## src/rtl/dmem_pkg.sv

```systemverilog
// Shared definitions for the multi-cycle data-memory responder:
// funct3 access codes, FSM state encoding and the access legality check.
package dmem_pkg;

    localparam logic [2:0] F3_B  = 3'b000;
    localparam logic [2:0] F3_H  = 3'b001;
    localparam logic [2:0] F3_W  = 3'b010;
    localparam logic [2:0] F3_BU = 3'b100;
    localparam logic [2:0] F3_HU = 3'b101;

    typedef enum logic [1:0] {
        IDLE = 2'd0,
        WAIT = 2'd1,
        RESP = 2'd2
    } state_t;

    // Flags misalignment, out-of-range words, illegal funct3 and unsigned stores.
    function automatic logic access_err(
        input logic        write,
        input logic [31:0] addr,
        input logic [2:0]  funct3,
        input int unsigned num_words
    );
        logic err;
        err = 1'b0;
        case (funct3)
            F3_B:    err = 1'b0;
            F3_BU:   err = write;
            F3_H:    err = addr[0];
            F3_HU:   err = write | addr[0];
            F3_W:    err = (addr[1:0] != 2'b00);
            default: err = 1'b1;
        endcase
        if ({2'b00, addr[31:2]} >= num_words) begin
            err = 1'b1;
        end
        return err;
    endfunction

endpackage

```

## src/rtl/dmem_if.sv

```systemverilog
// Load/store request and response channels between the core and the responder.
interface dmem_if;

    logic        req_valid;
    logic        req_ready;
    logic        req_write;
    logic [31:0] req_addr;
    logic [31:0] req_wdata;
    logic [2:0]  req_funct3;
    logic        rsp_valid;
    logic        rsp_ready;
    logic [31:0] rsp_rdata;
    logic        rsp_err;

    modport master (
        output req_valid, req_write, req_addr, req_wdata, req_funct3, rsp_ready,
        input  req_ready, rsp_valid, rsp_rdata, rsp_err
    );

    modport slave (
        input  req_valid, req_write, req_addr, req_wdata, req_funct3, rsp_ready,
        output req_ready, rsp_valid, rsp_rdata, rsp_err
    );

endinterface

```

## src/rtl/dmem_lane_align.sv

```systemverilog
// Little-endian lane steering: merges store data into the old word and
// extracts/extends load data from it.
module dmem_lane_align
    import dmem_pkg::*;
(
    input  logic [31:0] old_word,
    input  logic [1:0]  lane,
    input  logic [2:0]  funct3,
    input  logic [31:0] wdata,
    output logic [31:0] st_word,
    output logic [31:0] ld_data
);

    logic [7:0]  sel_byte;
    logic [15:0] sel_half;

    always_comb begin
        sel_byte = old_word[7:0];
        case (lane)
            2'd0: sel_byte = old_word[7:0];
            2'd1: sel_byte = old_word[15:8];
            2'd2: sel_byte = old_word[23:16];
            2'd3: sel_byte = old_word[31:24];
            default: sel_byte = old_word[7:0];
        endcase
        sel_half = lane[1] ? old_word[31:16] : old_word[15:0];
    end

    always_comb begin
        st_word = old_word;
        ld_data = '0;
        case (funct3)
            F3_B, F3_BU: begin
                case (lane)
                    2'd0: st_word[7:0]   = wdata[7:0];
                    2'd1: st_word[15:8]  = wdata[7:0];
                    2'd2: st_word[23:16] = wdata[7:0];
                    2'd3: st_word[31:24] = wdata[7:0];
                    default: st_word = old_word;
                endcase
                ld_data = (funct3 == F3_B) ? {{24{sel_byte[7]}}, sel_byte}
                                           : {24'b0, sel_byte};
            end
            F3_H, F3_HU: begin
                if (lane[1]) begin
                    st_word[31:16] = wdata[15:0];
                end else begin
                    st_word[15:0] = wdata[15:0];
                end
                ld_data = (funct3 == F3_H) ? {{16{sel_half[15]}}, sel_half}
                                           : {16'b0, sel_half};
            end
            F3_W: begin
                st_word = wdata;
                ld_data = old_word;
            end
            default: begin
                st_word = old_word;
                ld_data = '0;
            end
        endcase
    end

endmodule

```

## src/rtl/dmem_responder.sv

```systemverilog
// Multi-cycle data-memory responder: accepts one load/store, waits
// WAIT_CYCLES, commits to the word array and holds the response until taken.
module dmem_responder
    import dmem_pkg::*;
#(
    parameter int unsigned NUM_WORDS   = 32,
    parameter int unsigned WAIT_CYCLES = 2
) (
    input logic    clk,
    input logic    rst,
    dmem_if.slave  bus
);

    localparam int unsigned AW = (NUM_WORDS > 1) ? $clog2(NUM_WORDS) : 1;
    localparam int unsigned CW = (WAIT_CYCLES > 1) ? $clog2(WAIT_CYCLES) : 1;
    localparam logic [CW-1:0] CNT_INIT = CW'((WAIT_CYCLES == 0) ? 0 : WAIT_CYCLES - 1);

    state_t        state;
    logic [CW-1:0] cnt;

    logic          wr_q;
    logic [31:0]   addr_q;
    logic [31:0]   wdata_q;
    logic [2:0]    f3_q;

    logic [31:0]   mem [NUM_WORDS];

    logic          cur_write;
    logic [31:0]   cur_addr;
    logic [31:0]   cur_wdata;
    logic [2:0]    cur_f3;
    logic          cur_err;
    logic [AW-1:0] widx;
    logic [31:0]   old_word;
    logic [31:0]   st_word;
    logic [31:0]   ld_data;
    logic          accept;
    logic          commit;

    assign bus.req_ready = (state == IDLE);
    assign bus.rsp_valid = (state == RESP);

    assign accept = (state == IDLE) && bus.req_valid;

    // With zero wait states the commit happens on the acceptance edge itself,
    // so the access is evaluated from the live request rather than the latch.
    always_comb begin
        if (state == IDLE) begin
            cur_write = bus.req_write;
            cur_addr  = bus.req_addr;
            cur_wdata = bus.req_wdata;
            cur_f3    = bus.req_funct3;
        end else begin
            cur_write = wr_q;
            cur_addr  = addr_q;
            cur_wdata = wdata_q;
            cur_f3    = f3_q;
        end
    end

    always_comb begin
        commit = 1'b0;
        if (state == IDLE) begin
            commit = accept && (WAIT_CYCLES == 0);
        end else if (state == WAIT) begin
            commit = (cnt == '0);
        end
    end

    assign cur_err  = access_err(cur_write, cur_addr, cur_f3, NUM_WORDS);
    assign widx     = cur_addr[AW+1:2];
    assign old_word = mem[widx];

    dmem_lane_align u_align (
        .old_word (old_word),
        .lane     (cur_addr[1:0]),
        .funct3   (cur_f3),
        .wdata    (cur_wdata),
        .st_word  (st_word),
        .ld_data  (ld_data)
    );

    always_ff @(posedge clk) begin
        if (rst) begin
            state         <= IDLE;
            cnt           <= '0;
            wr_q          <= 1'b0;
            addr_q        <= '0;
            wdata_q       <= '0;
            f3_q          <= '0;
            bus.rsp_rdata <= '0;
            bus.rsp_err   <= 1'b0;
            for (int unsigned i = 0; i < NUM_WORDS; i++) begin
                mem[i] <= '0;
            end
        end else begin
            case (state)
                IDLE: begin
                    if (accept) begin
                        wr_q    <= bus.req_write;
                        addr_q  <= bus.req_addr;
                        wdata_q <= bus.req_wdata;
                        f3_q    <= bus.req_funct3;
                        if (WAIT_CYCLES == 0) begin
                            state <= RESP;
                        end else begin
                            state <= WAIT;
                            cnt   <= CNT_INIT;
                        end
                    end
                end
                WAIT: begin
                    if (cnt == '0) begin
                        state <= RESP;
                    end else begin
                        cnt <= cnt - CW'(1);
                    end
                end
                RESP: begin
                    if (bus.rsp_ready) begin
                        state         <= IDLE;
                        bus.rsp_rdata <= '0;
                        bus.rsp_err   <= 1'b0;
                    end
                end
                default: state <= IDLE;
            endcase

            if (commit) begin
                if (!cur_err && cur_write) begin
                    mem[widx] <= st_word;
                end
                bus.rsp_rdata <= (!cur_err && !cur_write) ? ld_data : '0;
                bus.rsp_err   <= cur_err;
            end
        end
    end

endmodule

```

## src/flat_wrapper.sv

```systemverilog
// flat-port wrapper written by rule: the top's interface ports become plain ports
module dmem_responder_flat import dmem_pkg::*;
#(
    parameter int unsigned NUM_WORDS   = 32,
    parameter int unsigned WAIT_CYCLES = 2
)
  (clk, rst, bus_req_valid, bus_req_write, bus_req_addr, bus_req_wdata, bus_req_funct3, bus_rsp_ready, bus_req_ready, bus_rsp_valid, bus_rsp_rdata, bus_rsp_err);
  dmem_if bus_i ();
  input logic clk;
  input logic rst;
  input wire logic [$bits(bus_i.req_valid)-1:0] bus_req_valid;
  input wire logic [$bits(bus_i.req_write)-1:0] bus_req_write;
  input wire logic [$bits(bus_i.req_addr)-1:0] bus_req_addr;
  input wire logic [$bits(bus_i.req_wdata)-1:0] bus_req_wdata;
  input wire logic [$bits(bus_i.req_funct3)-1:0] bus_req_funct3;
  input wire logic [$bits(bus_i.rsp_ready)-1:0] bus_rsp_ready;
  output wire logic [$bits(bus_i.req_ready)-1:0] bus_req_ready;
  output wire logic [$bits(bus_i.rsp_valid)-1:0] bus_rsp_valid;
  output wire logic [$bits(bus_i.rsp_rdata)-1:0] bus_rsp_rdata;
  output wire logic [$bits(bus_i.rsp_err)-1:0] bus_rsp_err;
  assign bus_i.req_valid = bus_req_valid;
  assign bus_i.req_write = bus_req_write;
  assign bus_i.req_addr = bus_req_addr;
  assign bus_i.req_wdata = bus_req_wdata;
  assign bus_i.req_funct3 = bus_req_funct3;
  assign bus_i.rsp_ready = bus_rsp_ready;
  assign bus_req_ready = bus_i.req_ready;
  assign bus_rsp_valid = bus_i.rsp_valid;
  assign bus_rsp_rdata = bus_i.rsp_rdata;
  assign bus_rsp_err = bus_i.rsp_err;
  dmem_responder #(.NUM_WORDS(NUM_WORDS), .WAIT_CYCLES(WAIT_CYCLES)) u_core (.clk(clk), .rst(rst), .bus(bus_i));
endmodule
```

## config.mk

```make
export PLATFORM = asap7
export DESIGN_NAME = dmem_responder_flat
export DESIGN_NICKNAME = d
export VERILOG_FILES = /design/src/rtl/dmem_pkg.sv /design/src/rtl/dmem_if.sv /design/src/rtl/dmem_lane_align.sv /design/src/rtl/dmem_responder.sv /design/src/flat_wrapper.sv
export SDC_FILE = /design/constraint.sdc
export NUM_CORES = 2
export LEC_CHECK = 0
export ABC_AREA = 1
export BUFFER_PORTS_ARGS = -buffer_cell BUFx2_ASAP7_75t_R
export CORE_MARGIN = 1.5
export CORE_UTILIZATION = 56
export CORNER = WC
export DETAILED_ROUTE_END_ITERATION = 7
export GPL_TIMING_DRIVEN = 0
export PLACE_DENSITY = 0.79
export SLEW_MARGIN = 40
export SYNTH_ARGS = -nofsm -noshare
export SYNTH_HDL_FRONTEND = slang
export SYNTH_HIERARCHICAL = 1
export SYNTH_MINIMUM_KEEP_SIZE = 0
export SYNTH_SLANG_ARGS = --single-unit
```

## constraint.sdc

```tcl
# times in ps, capacitances in fF
create_clock -name clk -period 2160 [get_ports clk]
set_input_delay 108 -clock clk [delete_from_list [all_inputs] [get_ports clk]]
set_output_delay 108 -clock clk [all_outputs]
set_load 1 [all_outputs]
```

* Yosys cells after proc, flatten, opt, wreduce, memory -nomap -nowiden
Memory sizes are Yosys's and may differ from the RTL's.
Index checks and enable logic that the tools add are counted.
** Cells by class
- Add/sub/neg operators :: 1
- $lt $le $gt $ge :: 1
- Eq/ne operators :: 12
- Muxes and demuxes :: 43
- Bitwise gates (word level) :: 2
- Reductions and logical operators :: 19
** Operator list (number)
- 32-bit 2-to-1 mux :: 9
- 32-bit one-hot mux with 3 select lines :: 2
- 16-bit 2-to-1 mux :: 3
- 8-bit 2-to-1 mux :: 4
- 8-bit one-hot mux with 4 select lines :: 1
- 32-bit OR reduction :: 1
- 30-bit by 6-bit greater-or-equal comparator with 1-bit output, second input constant :: 1
- 1-bit 2-to-1 mux :: 16
- 2-bit nonzero test :: 4
- 2-bit == test, second input constant :: 3
- 3-bit == test, second input constant :: 2
- 2-bit 2-to-1 mux :: 3
- 2-bit one-hot mux with 3 select lines :: 1
- 2-bit AND reduction :: 3
- 5-bit 2-to-1 mux :: 1
- 1-bit one-hot mux with 5 select lines :: 1
- 2-bit by 1-bit == test with 1-bit output, second input constant :: 2
- 2-bit zero test :: 2
- 2-bit != test, second input constant :: 2
- 2-bit OR reduction :: 2
- 3-bit by 1-bit == test with 1-bit output, second input constant :: 1
- 3-bit by 2-bit == test with 1-bit output, second input constant :: 1
- 1-bit logical AND :: 3
- 3-bit zero test :: 1
- 8 further kinds :: 9
** Word-level totals
- Register bits after elaboration :: 104
- RAM bits :: 1024
- Output and inout bits :: 35
- Input port bits :: 72
- Memories kept :: 1
** Memory list
- u_core.mem :: words 32, bits a word 32, rd ports 1, clocked after Yosys merged registers in 0, write ports 32, RTL line dmem_responder.sv:26 : logic [31:0] mem [NUM_WORDS];

* Logic depth before layout (Yosys ltp)
- Word-level depth :: 13
- Depth in mapped cells :: 23
- Gate-level depth less buffers :: 18

* By module
The synthesis kept the hierarchy.
** Modules (own cells, without submodules)
- dmem_responder :: area an instance 930.117 µm², seq. area each 328.925 µm², instances 1, cells each 6607
- dmem_lane_align :: area an instance 41.845 µm², seq. area each 0.000 µm², instances 1, cells each 401

* Worst setup path after synthesis
Ideal clock, no wire load.
- Path kind :: register to register
- Start :: register u_core.state[1]
- End :: register, netlist name u_core/bus.rsp_rdata[25]
- Arrival :: 778.2 ps
- Setup slack :: 1351.9 ps
- Required time :: 2130.1 ps
- Cell stages (with the launch flop) :: 23
- Setup time :: 29.9 ps
- Cell sequence :: DFFHQNx1 BUFx6f AND2x2 BUFx6f NOR2x2 NOR2x1 BUFx3 BUFx2 BUFx2 OR2x2 AOI21x1 OAI21x1 NAND2x1 NOR2x1 NAND2x1 NAND2x1 AOI21x1 BUFx6f AOI21x1 OAI21x1 AND2x2 NAND2x1 AOI21x1
** RTL lines
- start, declared :: RTL line dmem_responder.sv:18 : state_t state;
- start signal, assigned :: RTL line dmem_responder.sv:85 : state <= IDLE;
- start signal, assigned :: RTL line dmem_responder.sv:105 : state <= RESP;
- start signal, assigned :: RTL line dmem_responder.sv:107 : state <= WAIT;
- 2-bit zero test (*) :: RTL line dmem_responder.sv:48 : if (state == IDLE) begin
- 32-bit 2-to-1 mux (*) :: RTL line dmem_responder.sv:48
- memory 32 x 32 bit (*)
- net u_core.old_word[15] :: RTL line dmem_responder.sv:34 : logic [31:0] old_word;
- 8-bit one-hot mux with 4 select lines or 16-bit 2-to-1 mux (tied branches) :: RTL line dmem_lane_align.sv:19, dmem_lane_align.sv:26
- 32-bit 2-to-1 mux, on equally long branches :: RTL line dmem_lane_align.sv:41, dmem_lane_align.sv:50
- 32-bit one-hot mux with 3 select lines (*) :: RTL line dmem_lane_align.sv:32 : case (funct3)
- net u_core.ld_data[25] :: RTL line dmem_responder.sv:36 : logic [31:0] ld_data;
- 32-bit 2-to-1 mux (*) :: RTL line dmem_responder.sv:133 : bus.rsp_rdata <= (!cur_err && !cur_write) ? ld_data : '0;
- 32-bit 2-to-1 mux (*) :: RTL line dmem_responder.sv:129 : if (commit) begin
The timed path passes the listed nets; every way through them passes the cells marked *.
A chain may end at the register's enable or synchronous reset.

* Worst setup path after layout
- Start :: register u_core.state[0]
- End :: register, netlist name u_core/bus.rsp_rdata[24]
** RTL lines (RTL line)
- 2-bit zero test (*) :: dmem_responder.sv:48
- 32-bit 2-to-1 mux (*) :: dmem_responder.sv:48
- memory 32 x 32 bit (*)
- net u_core.old_word[15] :: dmem_responder.sv:34
- 8-bit one-hot mux with 4 select lines or 16-bit 2-to-1 mux (tied branches) :: dmem_lane_align.sv:19, dmem_lane_align.sv:26
- 32-bit 2-to-1 mux, on equally long branches :: dmem_lane_align.sv:41, dmem_lane_align.sv:50
- 32-bit one-hot mux with 3 select lines (*) :: dmem_lane_align.sv:32
- net u_core.ld_data[24] :: dmem_responder.sv:36
- 32-bit 2-to-1 mux (*) :: dmem_responder.sv:133
- 32-bit 2-to-1 mux (*) :: dmem_responder.sv:129
Marked as above.

==> results.sh <==
export IMPL_wl_um=32500
export IMPL_synthXorXnorAreaFrac_pct=0
export IMPL_p_int_mw=0.753
export IMPL_ios=107
export IMPL_clock_sinks=1128
export IMPL_vdd_drop_max_uv=745
export IMPL_dp_hpwl_um=24700
export IMPL_first_global_vias=61200
export IMPL_ant_nets=0
export IMPL_pwr_share_seq_pct=44.4
export IMPL_finalCriticalPeriod_ps=1121
export IMPL_vias=72900
export IMPL_cts_tree="built"
export IMPL_postCtsSetupBuffers=0
export IMPL_hp_class="in -> reg"
export IMPL_clock_power_share_pct=36.0
export IMPL_power_leakage_nw=13200
export IMPL_worstMarginPinSlew_ps=197
export IMPL_routedWlPerCell_um=4.25
export IMPL_slowest_stage="BUFx2"
export IMPL_synthCells=7008
export IMPL_start_util_pct=56.5
export IMPL_end_kind="flop"
export IMPL_slew_headroom_pct=38.4
export IMPL_swShare_pct=31.4
export IMPL_drt_first_pass_iters=7
export IMPL_die_w_um=44.7
export IMPL_grt_use_total_pct=18.7
export IMPL_mostFrequentLayoutCells="1,400 x OAI21x1, 1,128 x DFFHQNx1, 1,037 x NAND3x1"
export IMPL_drt_iter0_drc=1476
export IMPL_grt_max_degree=26
export IMPL_worstSetupStartpointType="flop"
export IMPL_cp_arrival_ps=1244
export IMPL_clk_pin_slew_ps=22
export IMPL_post_route_drc_count=0
export IMPL_wl_m3_um=14400
export IMPL_syn_area_sq_um=972
export IMPL_timing_rr_start="u_core/state[0]$_SDFFE_PP0P_"
export IMPL_finalSetupTns_ps=0
export IMPL_outcome="completed"
export IMPL_m2_length_um=9730
export IMPL_n_antenna_cell=0
export IMPL_synth_avg_cell_area_sq_um=0.139
export IMPL_cap_violations=0
export IMPL_clock_path_buffers=3
export IMPL_yosysTopAreaCell="DFFHQNx1"
export IMPL_synth_compound_area_share_pct=25.3
export IMPL_core_sq_um=1720
export IMPL_final_common_cell="OAI21x1"
export IMPL_fillers=8440
export IMPL_syn_num_nets=7080
export IMPL_pwr_share_comb_pct=19.6
export IMPL_cp_startpoint="u_core/state[0]$_SDFFE_PP0P_"
export IMPL_port_buffers=105
export IMPL_via_per_inst=9.54
export IMPL_setup_viol=0
export IMPL_min_from="bus_req_valid"
export IMPL_chipHeight_um=44.7
export IMPL_dpl_cell_area_sq_um=991
export IMPL_critPathRequiredTime_ps=2283
export IMPL_p_per_area_nw_per_um2=1090
export IMPL_grt_pass1_wl_um=43600
export IMPL_placed_cells=7498
export IMPL_layout_drive_gt1_share_pct=25.0
export IMPL_cts_resized=0
export IMPL_synthTopCellsByArea="DFFHQNx1 34%, NAND3x1 17%, OAI21x1 17%"
export IMPL_wl_m4_um=6470
export IMPL_final_area_sq_um=1020
export IMPL_switching_power_mw=0.351
export IMPL_timing_final_hold_violations=0
export IMPL_final_net_count=7278
export IMPL_synth_seq_area_share_pct=33.8
export IMPL_fmax_mhz=892
export IMPL_htree_num_levels=3
export IMPL_cts_root_buf="BUFx8"
export IMPL_die_area_sq_um=1990
export IMPL_crit_type="reg -> reg"
export IMPL_cts_made_buffers=66
export IMPL_ys_ff_latch=1128
export IMPL_hold_buffers=23
export IMPL_skew_ps=18.1
export IMPL_synth_cell_types=31
export IMPL_synth_simple_gate_area_share_pct=33.1
export IMPL_synthAdderAreaFrac_pct=0
export IMPL_synth_top_area_share_pct=33.8
export IMPL_synth_comb_area_leader="simple AND/OR/NAND/NOR gates"
export IMPL_yosysWarningCount=34
export IMPL_cpPeakStageDelay_ps=80
export IMPL_fin_cells=7640
export IMPL_critPathMaxFanout=10
export IMPL_rows=153
export IMPL_fin_crit_sh_pct=51.9
export IMPL_cp_cell_sequence="BUFx4f > AND2x2 > BUFx6f > NOR2x2 > NOR2x1 > BUFx3 > BUFx2 > BUFx2 > OR2x2 > AOI21x1 > OAI21x1 > NAND2x1 > NOR2x1 > NAND2x1 > NAND2x1 > AOI21x1 > BUFx6f > AOI21x1 > OAI21x1 > AND2x2 > NAND2x1 > AOI21x1"
export IMPL_area_growth_syn_to_layout_pct=5.24
export IMPL_gp_congestion=0.709
export IMPL_grt_remaining_overflow=0
export IMPL_clk_latency_ps=158
export IMPL_drv_slew=0
export IMPL_rsz0062_at_grt="false"
[logic make-up (layout without fill, tap and decap cells)]
logic type | Yosys count | after routing
buffers and inverters | 990 | 1239
and+or+nand+nor | 2765 | 2765
AOI/OAI and AO/OA | 2125 | 2125
DFF | 1128 | 1128
[synthesized netlist by cell type, drive strengths merged]
library cell,n
INV,148
OAI21,1400
NAND3,1040
NOR3,28
OR3,514
DFFHQN,1128
NOR2,193
AND3,13
OA21,34
OR2,512
BUF,842
AOI21,614
AND2,104
AO21,39
OA211,38
NAND2,361
[power by group through the flow]
stage	Combinational (mW)	Sequential (mW)	Clock [mW]
floorplan	0.154	0.513	0
global placement	0.208	0.513	0
detailed placement	0.209	0.513	0
CTS	0.210	0.497	0.398
global route	0.217	0.496	0.413
finish	0.218	0.496	0.402
[state kept, by name, summed over array words and instances (netlist names)]
| signal | flops |
|---|---|
| u_core/mem | 1024 |
| u_core/addr_q | 32 |
| u_core/bus.rsp_rdata | 32 |
| u_core/wdata_q | 32 |
| u_core/f3_q | 3 |
| u_core/state | 2 |
| u_core/bus.rsp_err | 1 |
| u_core/cnt | 1 |
| u_core/wr_q | 1 |
[worst paths after layout]
check	to	slack [ps]	cells past startpoint
min	u_core/cnt$_SDFFE_PP0P_	10	3
max reg2reg	u_core/bus.rsp_rdata[24]$_SDFFE_PP0P_	1039	22
min reg2reg	u_core/mem[11][5]$_SDFFCE_PN0P_	75	1
max	u_core/bus.rsp_rdata[24]$_SDFFE_PP0P_	1039	22
[area by class of cell]
class	instances	area, sq um	area share, %
plain buffers	842	68.1	6.66
clock buffers	103	28.2	2.76
clock inverters	16	2.08	0.204
inverters	148	6.71	0.656
multi-input cells	4890	568	55.5
flip-flops and latches	1128	329	32.2
well taps	383	11.2	1.09
repair buffers	130	9.51	0.929
[routing by layer]
| metal | vias to the layer above | track usage [%] | share of wire, % |
|---|---|---|---|
| M5 | 98 | 5.69 | 5.0 |
| M1 | 24200 | - | - |
| M2 | 40200 | 39.4 | 30 |
| M3 | 7327 | 35.0 | 44 |
| M4 | 987 | 11.8 | 20 |
| M7 | - | 0.620 | 0.42 |
| M6 | 25 | 0.226 | 0.35 |
[worst max-delay path: cells and delay by family (launching register included)]
kind / cells / cell delay (ps)
buf+inv: 6 / 361
compound gates: 6 / 192
simple gates: 10 / 426
flops: 1 / 78
[metrics by stage]
step	hold WS (ps)	total power [mW]	worst slack, ps	utilization [%]
final	10.0	1.12	1039	59.5
after global routing	0.331	1.13	1017	59.5
after CTS	0.418	1.11	1058	59.5
after detailed placement	75.9	0.722	1062	57.6
after global placement	75.1	0.721	1035	57.6
after floorplan	73.3	0.667	1352	-
No activity file was read; power rests on OpenSTA's default activity.
